===== config.mk =====
export PLATFORM = ihp-sg13g2
export DESIGN_NAME = layer_fifo
export DESIGN_NICKNAME = d
export VERILOG_FILES = /design/src/rtl/layer_fifo.sv
export SDC_FILE = /design/constraint.sdc
export NUM_CORES = 1
export LEC_CHECK = 0
export BUFFER_PORTS_ARGS = -buffer_cell sg13g2_buf_4
export CAP_MARGIN = 20
export CORE_MARGIN = 20
export CORE_UTILIZATION = 35
export CTS_BUF_LIST = sg13g2_buf_16
export CTS_CLUSTER_SIZE = 6
export DETAILED_ROUTE_END_ITERATION = 7
export GPL_TIMING_DRIVEN = 0
export PLACE_DENSITY = 0.5
export SLEW_MARGIN = 20
export SYNTH_ARGS = -nofsm -noshare
export SYNTH_HDL_FRONTEND = slang
export SYNTH_SLANG_ARGS = --single-unit

===== constraint.sdc =====
create_clock -name clk -period 2 [get_ports clk]
set_clock_uncertainty 0.15 [all_clocks]
set_input_delay 0.4 -clock clk [delete_from_list [all_inputs] [get_ports clk]]
set_output_delay 0.4 -clock clk [all_outputs]
set_load 0.02 [all_outputs]

===== src/rtl/layer_fifo.sv =====
// -----------------------------------------------------------------------------
// layer_fifo
//   Inter-layer activation FIFO between chained conv stages. Reads are
//   first-word-fall-through: rd_data always shows the head entry while
//   empty is low. This FIFO supports:
//     - any DEPTH >= 1, including non-power-of-2 sizes
//     - almost-full and almost-empty thresholds, each limited to DEPTH
//     - an occupancy count output
//     - a synchronous flush
//     - sticky overflow and underflow error flags
//
// Ports
//   clk          rising-edge clock
//   rst          asynchronous reset, active-high
//   wr_data      write data
//   wr_en        write request
//   rd_en        read request; pops the head entry
//   flush        synchronous clear of contents and pointers
//   clr_err      synchronous clear of the sticky error flags
//   rd_data      head entry; valid only while empty is low
//   empty        count == 0
//   full         count == DEPTH
//   almost_full  count >= limited almost-full threshold
//   almost_empty count <= limited almost-empty threshold
//   count        current occupancy
//   overflow     sticky: a write was dropped
//   underflow    sticky: a read was ignored
// -----------------------------------------------------------------------------
module layer_fifo #(
    parameter int DATA_WIDTH         = 16,
    parameter int DEPTH              = 16,
    parameter int ALMOST_FULL_THRES  = 10,
    parameter int ALMOST_EMPTY_THRES = 1,
    localparam int CNT_W             = $clog2(DEPTH + 1)
) (
    input  logic                  clk,
    input  logic                  rst,
    input  logic [DATA_WIDTH-1:0] wr_data,
    input  logic                  wr_en,
    input  logic                  rd_en,
    input  logic                  flush,
    input  logic                  clr_err,
    output logic [DATA_WIDTH-1:0] rd_data,
    output logic                  empty,
    output logic                  full,
    output logic                  almost_full,
    output logic                  almost_empty,
    output logic [CNT_W-1:0]      count,
    output logic                  overflow,
    output logic                  underflow
);

    // A one-entry FIFO still needs a 1-bit pointer to index its array.
    localparam int PTR_W = (DEPTH > 1) ? $clog2(DEPTH) : 1;

    // Thresholds above DEPTH could never be reached, so they are limited to DEPTH.
    localparam int AF_LVL_I = (ALMOST_FULL_THRES  > DEPTH) ? DEPTH : ALMOST_FULL_THRES;
    localparam int AE_LVL_I = (ALMOST_EMPTY_THRES > DEPTH) ? DEPTH : ALMOST_EMPTY_THRES;

    localparam logic [CNT_W-1:0] AF_LVL    = CNT_W'(AF_LVL_I);
    localparam logic [CNT_W-1:0] AE_LVL    = CNT_W'(AE_LVL_I);
    localparam logic [CNT_W-1:0] DEPTH_CNT = CNT_W'(DEPTH);
    localparam logic [PTR_W-1:0] PTR_LAST  = PTR_W'(DEPTH - 1);

    logic [DATA_WIDTH-1:0] mem [DEPTH];

    logic [PTR_W-1:0] wr_ptr_reg, wr_ptr_next;
    logic [PTR_W-1:0] rd_ptr_reg, rd_ptr_next;
    logic [CNT_W-1:0] count_reg, count_next;
    logic             overflow_reg, overflow_next;
    logic             underflow_reg, underflow_next;
    logic             rd_ok;
    logic             wr_ok;

    // The wrap uses an explicit compare, so a non-power-of-2 DEPTH works.
    function automatic logic [PTR_W-1:0] ptr_inc(input logic [PTR_W-1:0] p);
        return (p == PTR_LAST) ? '0 : p + 1'b1;
    endfunction

    // All flags are decoded from the registered count. Because of this, no
    // flag depends combinationally on wr_en.
    assign empty        = (count_reg == '0);
    assign full         = (count_reg == DEPTH_CNT);
    assign almost_full  = (count_reg >= AF_LVL);
    assign almost_empty = (count_reg <= AE_LVL);
    assign count        = count_reg;
    assign overflow     = overflow_reg;
    assign underflow    = underflow_reg;
    assign rd_data      = mem[rd_ptr_reg];

    always_comb begin
        // Flush has priority over both requests. A write to a full FIFO is
        // still accepted when a pop frees a slot in the same cycle.
        rd_ok = rd_en & ~empty & ~flush;
        wr_ok = wr_en & (~full | rd_ok) & ~flush;

        wr_ptr_next = wr_ptr_reg;
        rd_ptr_next = rd_ptr_reg;
        count_next  = count_reg;

        if (flush) begin
            wr_ptr_next = '0;
            rd_ptr_next = '0;
            count_next  = '0;
        end else begin
            if (wr_ok) wr_ptr_next = ptr_inc(wr_ptr_reg);
            if (rd_ok) rd_ptr_next = ptr_inc(rd_ptr_reg);
            case ({wr_ok, rd_ok})
                2'b10:   count_next = count_reg + 1'b1;
                2'b01:   count_next = count_reg - 1'b1;
                default: count_next = count_reg;
            endcase
        end

        // If a new error occurs in the same cycle as clr_err, the new error
        // is kept. Flush never raises an error.
        overflow_next  = (overflow_reg  & ~clr_err) | (wr_en & ~wr_ok & ~flush);
        underflow_next = (underflow_reg & ~clr_err) | (rd_en & empty  & ~flush);
    end

    always_ff @(posedge clk or posedge rst) begin
        if (rst) begin
            wr_ptr_reg    <= '0;
            rd_ptr_reg    <= '0;
            count_reg     <= '0;
            overflow_reg  <= 1'b0;
            underflow_reg <= 1'b0;
        end else begin
            wr_ptr_reg    <= wr_ptr_next;
            rd_ptr_reg    <= rd_ptr_next;
            count_reg     <= count_next;
            overflow_reg  <= overflow_next;
            underflow_reg <= underflow_next;
        end
    end

    // The storage array has no reset. A dropped or flushed write never
    // touches it.
    always_ff @(posedge clk) begin
        if (wr_ok) mem[wr_ptr_reg] <= wr_data;
    end

endmodule


==> results_dict.tcl, run 1 <==
set metrics [dict create \
    status "completed" \
    final_common_cell "dfrbpq_1" \
    cp_slowest_cell "mux4_1" \
    hold_buffers 0 \
    power_switching_mw 2.76 \
    worstMarginPinSlew_ns 0.330 \
    firstDrtPassIters 4 \
    diodes 0 \
    num_rows 67 \
    ys.flop_type "dfrbpq_1" \
    grt.overflow.total 0 \
    grtUsagemetal2_pct 17.8 \
    wl_mm 51.2 \
    drive_gt1_share_pct 17.4 \
    power_density_nw_per_um2 541 \
    io_buffers 30 \
    r2r-end "mem[12][11]" \
    use_metal3_pct 12.9 \
    drtIter0Drc 282 \
    slew_headroom_pct 86.8 \
    power_leakage_nw 2480 \
    crit_required_ns 1.45 \
    end_kind "primary output" \
    layout_common_cells "269 x dfrbpq_1, 257 x mux2_1, 256 x tiehi" \
    drv_slew 0 \
    num_vias 7494 \
    fp.dieW_um 299 \
    syn_to_final_growth_pct 26.9 \
    nets 1274 \
    cap_violations 0 \
    detail-route-antenna-nets 0 \
    routabilityCongestion 0.464 \
    largest_reg_flops 256 \
    ioPinCount 49 \
    top_usage_layer "Metal2" \
    critPathArrivalTime_ns 1.43 \
    critical_path_class "register to primary output" \
    clock.fmax_ghz 0.505 \
    core_area_sq_um 65500 \
    finalHoldViolCount 0 \
    cts_inserted_buffers 55 \
    cp-start-kind "register" \
    synth.avg_cell_area_sq_um 28.0 \
    tap_cells 0 \
    setup_tns_ns 0 \
    worst_hold_slack_ns 0.138 \
    dieArea_sq_um 89500 \
    hold_end "overflow" \
    crit_buf_inv 4 \
    period_minus_slack_ns 1.98 \
    whs_path_depth 2 \
    pwr-share-seq_pct 51.1 \
    ys_warn_count 1 \
    share_comb_of_total_power_pct 11.6 \
    crit_top_cell "buf_8" \
    grt_pass1_vias 8259 \
    power_frac_clock_pct 37.4 \
    grt_use_metal4_pct 0 \
    peakVddDrop_mv 4.75 \
    synth_area_sq_um 23500 \
    via_per_inst 5.98 \
    cts_buffer_depth 3 \
    synth-seq-area-share_pct 56.5 \
    post-route-period-util_pct 99.0 \
    cts_sinks 271 \
    worstSkewPairLatency_ns 0.27 \
    cts_tree "built" \
    reg2reg_from "count[1]" \
    die_h_um 299 \
    setup_violations 0 \
    root_buffer "buf_16" \
    path_cells "buf_1 > buf_8 > buf_8 > mux4_1 > mux4_1 > buf_8" \
    htreeDepth 3 \
    cpPeakStageDelay_ns 0.26 \
    grt_pass1_wl_mm 72.3 \
    drv_fanout 0 \
    cpLargestDelayFamily "multiplexers" \
    drc 0 \
    place_ws_ns -0.857 \
    fillers 3636 \
    final.setup.worst_slack_ns 0.0197 \
    rsz0062_at_grt "yes" \
    rr_worst_depth 11 \
    hold_path_class "register to register" \
    min_from "overflow" \
    initial_utilization_pct 35.9 \
    grt_max_degree 9 \
    ff2ff_setup_slack_ns 0.12 \
    internal_power_mw 13.4 \
    p_sw_share_pct 17.1 \
    path_clk_slew_ns 0.02 \
    ys_ff_latch 271 \
    crit_fanout 8 \
    netlist_instances 839 \
    synth_cell_type_count 33 \
    finish.utilization_pct 45.5 \
    dp.final_hpwl_mm 36.1 \
    track_usage_pct 7.56 \
    wire_per_inst_um 40.8 \
    antenna_found_initial 0 \
]
## worst reg2reg max path: stages (launching register included)
cell and delay (ns):
dfrbpq_1 0.21, buf_16 0.09, buf_2 0.11, nor4_2 0.17
buf_8 0.12, buf_4 0.11, a21oi_2 0.09, nand2_1 0.06
buf_4 0.15, buf_8 0.12, buf_4 0.18, mux2_1 0.20
## cell usage after synthesis (3+ instances only)
cell type / instances / share of area, %
o21ai_1: 15 / 0.58
buf_2: 21 / 0.81
nand3_1: 6 / 0.23
nor3_1: 7 / 0.27
a21oi_1: 11 / 0.42
buf_4: 16 / 0.99
and2_1: 8 / 0.31
or4_1: 3 / 0.19
dfrbpq_1: 271 / 56
mux2_2: 7 / 0.59
buf_8: 23 / 2.3
nand4_1: 4 / 0.19
nor2b_1: 7 / 0.27
nor4_1: 3 / 0.14
a21o_1: 4 / 0.22
mux4_1: 76 / 12
a21oi_2: 3 / 0.19
nor2_1: 7 / 0.22
nand2b_1: 10 / 0.39
buf_1: 39 / 1.2
nand2_1: 16 / 0.49
mux2_1: 257 / 20
inv_1: 10 / 0.23
## logic make-up after synthesis
group / count (synthesis) / share of synthesized area [%]
AO/OA/AOI/OAI: 36 / 1.57
XOR/XNOR: 2 / 0.124
buffers and inverters: 111 / 5.93
flip-flops: 271 / 56.5
multiplexers: 340 / 32.8
other: 1 / 0.0309
AND/OR/NAND/NOR: 78 / 3.09
## power by group through the flow
stage	registers (mW)	clock network, mW	logic (mW)
after floorplan	8.23	0	1.25
final	8.24	6.03	1.87
after global routing	8.28	6.28	2.01
after CTS	8.25	6.08	1.87
after detailed placement	8.29	0	1.72
after global placement	8.29	0	1.66
## worst max-delay path by stage
stage / to / depth (start not counted) / slack (ns) / start
floorplan: rd_data[12] / 5 / 0.37 / rd_ptr_reg[0]
global placement: rd_data[13] / 5 / -0.27 / rd_ptr_reg[2]
detailed placement: rd_data[13] / 8 / -0.86 / rd_ptr_reg[2]
CTS: rd_data[15] / 7 / -0.02 / rd_ptr_reg[0]
global route: rd_data[13] / 6 / -0.07 / rd_ptr_reg[0]
finish: rd_data[13] / 6 / 0.02 / rd_ptr_reg[0]
## per-layer routing
layer	vias to the layer above	wire length [um]
Metal1	3963	-
Metal2	3481	26600
Metal3	48	24000
Metal4	2	645
Metal5	-	13
## metrics by stage
step | power (mW) | cell area [sq um] | cells
global placement | 9.94 | 25800 | 1124
detailed placement | 10.0 | 26200 | 1185
finish | 16.1 | 29800 | 1254
floorplan | 9.48 | 25400 | 1094
CTS | 16.2 | 29700 | 1248
global route | 16.6 | 29800 | 1254
## timing repair
item	CTS	global route
resized for setup	128	13
pin swaps	1	2
setup endpoints to repair	148	134
hold endpoints to repair	0	0
setup buffers	6	6
## cell type report
class	instances	area (sq um)	share of cell area [%]
Sequential cell	271	13300	44.5
Timing Repair Buffer	103	1610	5.40
Tie cell	256	1860	6.23
Buffer	99	1580	5.30
Inverter	10	56.2	0.189
Clock inverter	2	16.3	0.0548
Multi-Input combinational cell	456	8830	29.6
Clock buffer	57	2590	8.67
(Power assumes the default switching activity.)
==> inputs of run 2 (changes only) <==
Settings changed: BUFFER_PORTS_ARGS -buffer_cell sg13g2_buf_4 to -buffer_cell sg13g2_buf_2, CAP_MARGIN 20 to 0.
==> results_dict.tcl, run 2 (synthesized netlist as in run 1, its figures left out) <==
set metrics [dict create \
    status "completed" \
    core_area_sq_um 65500 \
    track_usage_pct 7.47 \
    cpPeakStageDelay_ns 0.22 \
    cp-start-kind "register" \
    period_minus_slack_ns 1.97 \
    drv_fanout 0 \
    cp.depth 8 \
    critical_path_class "register to primary output" \
    io_buffers 30 \
    post-route-period-util_pct 98.5 \
    rsz0062_at_grt "yes" \
    end_kind "primary output" \
    largest_reg_flops 256 \
    num_rows 67 \
    routabilityCongestion 0.465 \
    grt_pass1_vias 8258 \
    crit_buf_inv 6 \
    place_ws_ns -0.832 \
    critPathArrivalTime_ns 1.42 \
    crit_required_ns 1.45 \
    slew_headroom_pct 87.1 \
    worstSkewPairLatency_ns 0.27 \
    clock.fmax_ghz 0.507 \
    whs_path_depth 2 \
    drive_gt1_share_pct 17.3 \
    num_vias 7458 \
    dp.final_hpwl_mm 36.0 \
    initial_utilization_pct 35.9 \
    drc 0 \
    cts_tree "built" \
    drv_slew 0 \
    syn_to_final_growth_pct 26.5 \
    fp.dieW_um 299 \
    cts_buffer_depth 3 \
    die_h_um 299 \
    crit_top_cell "buf_16" \
    drtIter0Drc 238 \
    hold_path_class "register to register" \
    hold_buffers 0 \
    cpLargestDelayFamily "buffers and inverters" \
    layout_common_cells "269 x dfrbpq_1, 257 x mux2_1, 256 x tiehi" \
    antenna_found_initial 0 \
    worstMarginPinSlew_ns 0.324 \
    grt.overflow.total 0 \
    wl_mm 50.5 \
    crit_fanout 8 \
    firstDrtPassIters 4 \
    diodes 0 \
    power_density_nw_per_um2 541 \
    dieArea_sq_um 89500 \
    wire_per_inst_um 40.3 \
    nets 1272 \
    grt_max_degree 9 \
    cts_sinks 271 \
    peakVddDrop_mv 6.26 \
    tap_cells 0 \
    setup_violations 0 \
    root_buffer "buf_16" \
    via_per_inst 5.96 \
    path_cells "buf_8 > buf_16 > buf_16 > buf_16 > buf_8 > mux4_1 > mux4_1 > buf_2" \
    p_total_mw 16.1 \
    cts_inserted_buffers 55 \
    rr_worst_depth 12 \
    final_common_cell "dfrbpq_1" \
    cap_violations 0 \
    final.setup.worst_slack_ns 0.0295 \
    grt_pass1_wl_mm 71.6 \
    ioPinCount 49 \
    cp_slowest_cell "dfrbpq_2" \
    htreeDepth 3 \
    power_leakage_nw 2490 \
    path_clk_slew_ns 0.02 \
    detail-route-antenna-nets 0 \
    finalHoldViolCount 0 \
]
==> run 2: cell count changes in the layout (fill, tap and decap cells not counted) <==
cell / previous run / this run
buf_8: 52 / 56
buf_2: 20 / 44
buf_4: 63 / 32
buf_16: 67 / 68
==> run 2: metrics by stage <==
stage	TNS [ns]	cell area (sq um)	hold WS [ns]	instances	util [%]
final	0	29700	0.138	1252	45.4
after global routing	-0.561	29700	0.137	1252	45.4
after CTS	-0.104	29600	0.127	1250	45.2
after detailed placement	-47.54	26100	0.136	1185	39.8
after global placement	-2.57	25600	0.134	1124	39.1
after floorplan	0	25400	0.149	1094	-
==> run 2: path summary, 6_finish.rpt <==
| path | slack, ns | endpoint | from |
|---|---|---|---|
| worst max-delay path | 0.03 | rd_data[14] | rd_ptr_reg[0] |
| worst min-delay path | 0.14 | underflow | underflow |
| worst max register to register | 0.12 | mem[7][8] | count[1] |
| worst min register to register | 0.14 | underflow | underflow |
| max in group asynchronous | 0.95 | wr_ptr_reg[0] | rst |
| min in group asynchronous | 0.45 | count[1] | rst |
==> run 2: area by class of cell <==
class / count / area (sq um)
Sequential cell: 271 / 13300
Fill cell: 3604 / 35800
Clock buffer: 57 / 2590
Tie cell: 256 / 1860
Multi-Input combinational cell: 456 / 8830
Clock inverter: 2 / 16.3
Timing Repair Buffer: 101 / 1510
Inverter: 10 / 56.2
Buffer: 99 / 1590
==> run 2: routing by layer <==
| layer | global-route usage, % | routed length, um |
|---|---|---|
| Metal2 | 17.4 | 26300 |
| Metal3 | 12.9 | 23900 |
| Metal5 | 0 | 0 |
| Metal4 | 0 | 262 |
==> run 2: power breakdown <==
part | internal [mW] | total, mW | switching (mW)
sequential | 8.06 | 8.24 | 0.186
clock | 4.14 | 6.00 | 1.85
combinational | 1.16 | 1.85 | 0.688
==> run 2: worst min-delay path, stage by stage (launching register included) <==
cell and delay [ns]:
dfrbpq_1 0.17, nand2b_1 0.04, o21ai_1 0.04
==> run 2: what timing repair did <==
| action | CTS | global route |
|---|---|---|
| setup buffers | 8 | 2 |
| pin swaps | 0 | 1 |
| setup endpoints to repair | 147 | 129 |
| resized for setup | 135 | 11 |
==> inputs of run 3 (changes only) <==
Settings changed: RECOVER_POWER from default to 50.
==> results_dict.tcl, run 3 (synthesized netlist as in run 1, its figures left out) <==
set metrics [dict create \
    diodes 0 \
    drv_slew 0 \
    dp.final_hpwl_mm 36.0 \
    detail-route-antenna-nets 0 \
    critPathArrivalTime_ns 1.42 \
    tap_cells 0 \
    num_rows 67 \
    final.setup.worst_slack_ns 0.0306 \
    cts_inserted_buffers 55 \
    final_common_cell "dfrbpq_1" \
    use_metal3_pct 12.9 \
    hold_path_class "register to register" \
    place_ws_ns -0.832 \
    root_buffer "buf_16" \
    via_per_inst 5.96 \
    cp-start-kind "register" \
    share_comb_of_total_power_pct 11.5 \
    critical_path_class "register to primary output" \
    power_frac_clock_pct 37.3 \
    grt.overflow.total 0 \
    initial_utilization_pct 35.9 \
    antenna_found_initial 0 \
    die_h_um 299 \
    largest_reg_flops 256 \
    fin_area_sq_um 29700 \
    rr_worst_depth 11 \
    fillers 3609 \
    place_inst 1185 \
    finalHoldViolCount 0 \
    peakVddDrop_mv 6.25 \
    period_minus_slack_ns 1.97 \
    path_clk_slew_ns 0.02 \
    internal_power_mw 13.4 \
    grt_pass1_wl_mm 71.6 \
    crit_start "rd_ptr_reg[0]" \
    final_cells 1252 \
    syn_to_final_growth_pct 26.4 \
    grt_pass1_vias 8258 \
    power_density_nw_per_um2 542 \
    dieArea_sq_um 89500 \
    track_usage_pct 7.47 \
    core_area_sq_um 65500 \
    htreeDepth 3 \
    setup_violations 0 \
    cap_violations 0 \
    drive_gt1_share_pct 16.5 \
    slew_headroom_pct 87.4 \
    p_total_mw 16.1 \
    wire_per_inst_um 40.3 \
    cts_tree "built" \
    reg2reg_from "count[1]" \
    num_vias 7465 \
    drtIter0Drc 240 \
    drv_fanout 0 \
    post-route-period-util_pct 98.5 \
    crit_path_end "rd_data[13]" \
    wl_mm 50.5 \
    firstDrtPassIters 4 \
    power_leakage_nw 2490 \
    nets 1272 \
    worst_hold_slack_ns 0.140 \
    routabilityCongestion 0.465 \
    worstMarginPinSlew_ns 0.315 \
    end_kind "primary output" \
    worstSkewPairLatency_ns 0.27 \
    status "completed" \
    io_buffers 30 \
    p_sw_share_pct 17.0 \
    place_area_sq_um 26100 \
    grtUsagemetal2_pct 17.4 \
    crit_fanout 8 \
    top_usage_layer "Metal2" \
    ff2ff_setup_slack_ns 0.07 \
    drc 0 \
    layout_common_cells "269 x dfrbpq_1, 257 x mux2_1, 256 x tiehi" \
    rsz0062_at_grt "yes" \
    grt_max_degree 9 \
    r2r-end "mem[6][3]" \
    finish.utilization_pct 45.3 \
    clock.fmax_ghz 0.508 \
    pwr-share-seq_pct 51.2 \
    crit_required_ns 1.45 \
    setup_tns_ns 0 \
    cts_sinks 271 \
    cts_buffer_depth 3 \
    ioPinCount 49 \
    grt_use_metal4_pct 0 \
    fp.dieW_um 299 \
    power_switching_mw 2.73 \
]
-- run 3: cell count changes in the layout (fill, tap and decap cells not counted) --
cell and change:
buf_1 +9, buf_2 -9, nand2_1 +1, nand2_2 -1
-- run 3: per-layer routing --
metal | up-vias | wire, um
Metal1 | 3947 | -
Metal2 | 3491 | 26500
Metal3 | 27 | 24000
Metal5 | - | 0
Metal4 | 0 | 84
-- run 3: power groups by stage --
stage	clock [mW]	sequential (mW)	combinational, mW
2_1_floorplan	0	8.23	1.25
3_3_place_gp	0	8.29	1.59
3_5_place_dp	0	8.29	1.65
4_1_cts	6.05	8.25	1.85
5_1_grt	6.26	8.29	1.97
6_report	6.00	8.24	1.85
-- run 3: worst min path at each step --
stage / cells after the start / startpoint / slack, ns / endpoint
6_report: 2 / overflow / 0.14 / overflow
5_1_grt: 3 / clr_err / 0.14 / underflow
4_1_cts: 3 / clr_err / 0.13 / underflow
3_5_place_dp: 2 / underflow / 0.14 / underflow
3_3_place_gp: 2 / overflow / 0.13 / overflow
2_1_floorplan: 1 / mem[0][10] / 0.15 / mem[0][10]
-- run 3: what timing repair did --
action / CTS / global route
setup buffers: 8 / 2
gates resized for setup: 135 / 11
hold buffers: 0 / 0
setup endpoints to repair: 147 / 129
pin swaps: 0 / 1
-- run 3: area by class of cell --
class	instances	area, sq um	share of cell area, %
multi-input combinational	456	8820	29.7
tie	256	1860	6.26
sequential	271	13300	44.7
clock buffer	57	2590	8.71
inverter	10	56.2	0.189
buffer	99	1590	5.34
timing repair buffer	101	1500	5.03
clock inverter	2	16.3	0.0550
-- run 3: critical path: stages (launching register included) --
cell,delay (ns)
dfrbpq_2,0.22
buf_8,0.10
buf_16,0.08
buf_16,0.07
buf_16,0.08
mux4_1,0.24
mux4_1,0.25
buf_8,0.11
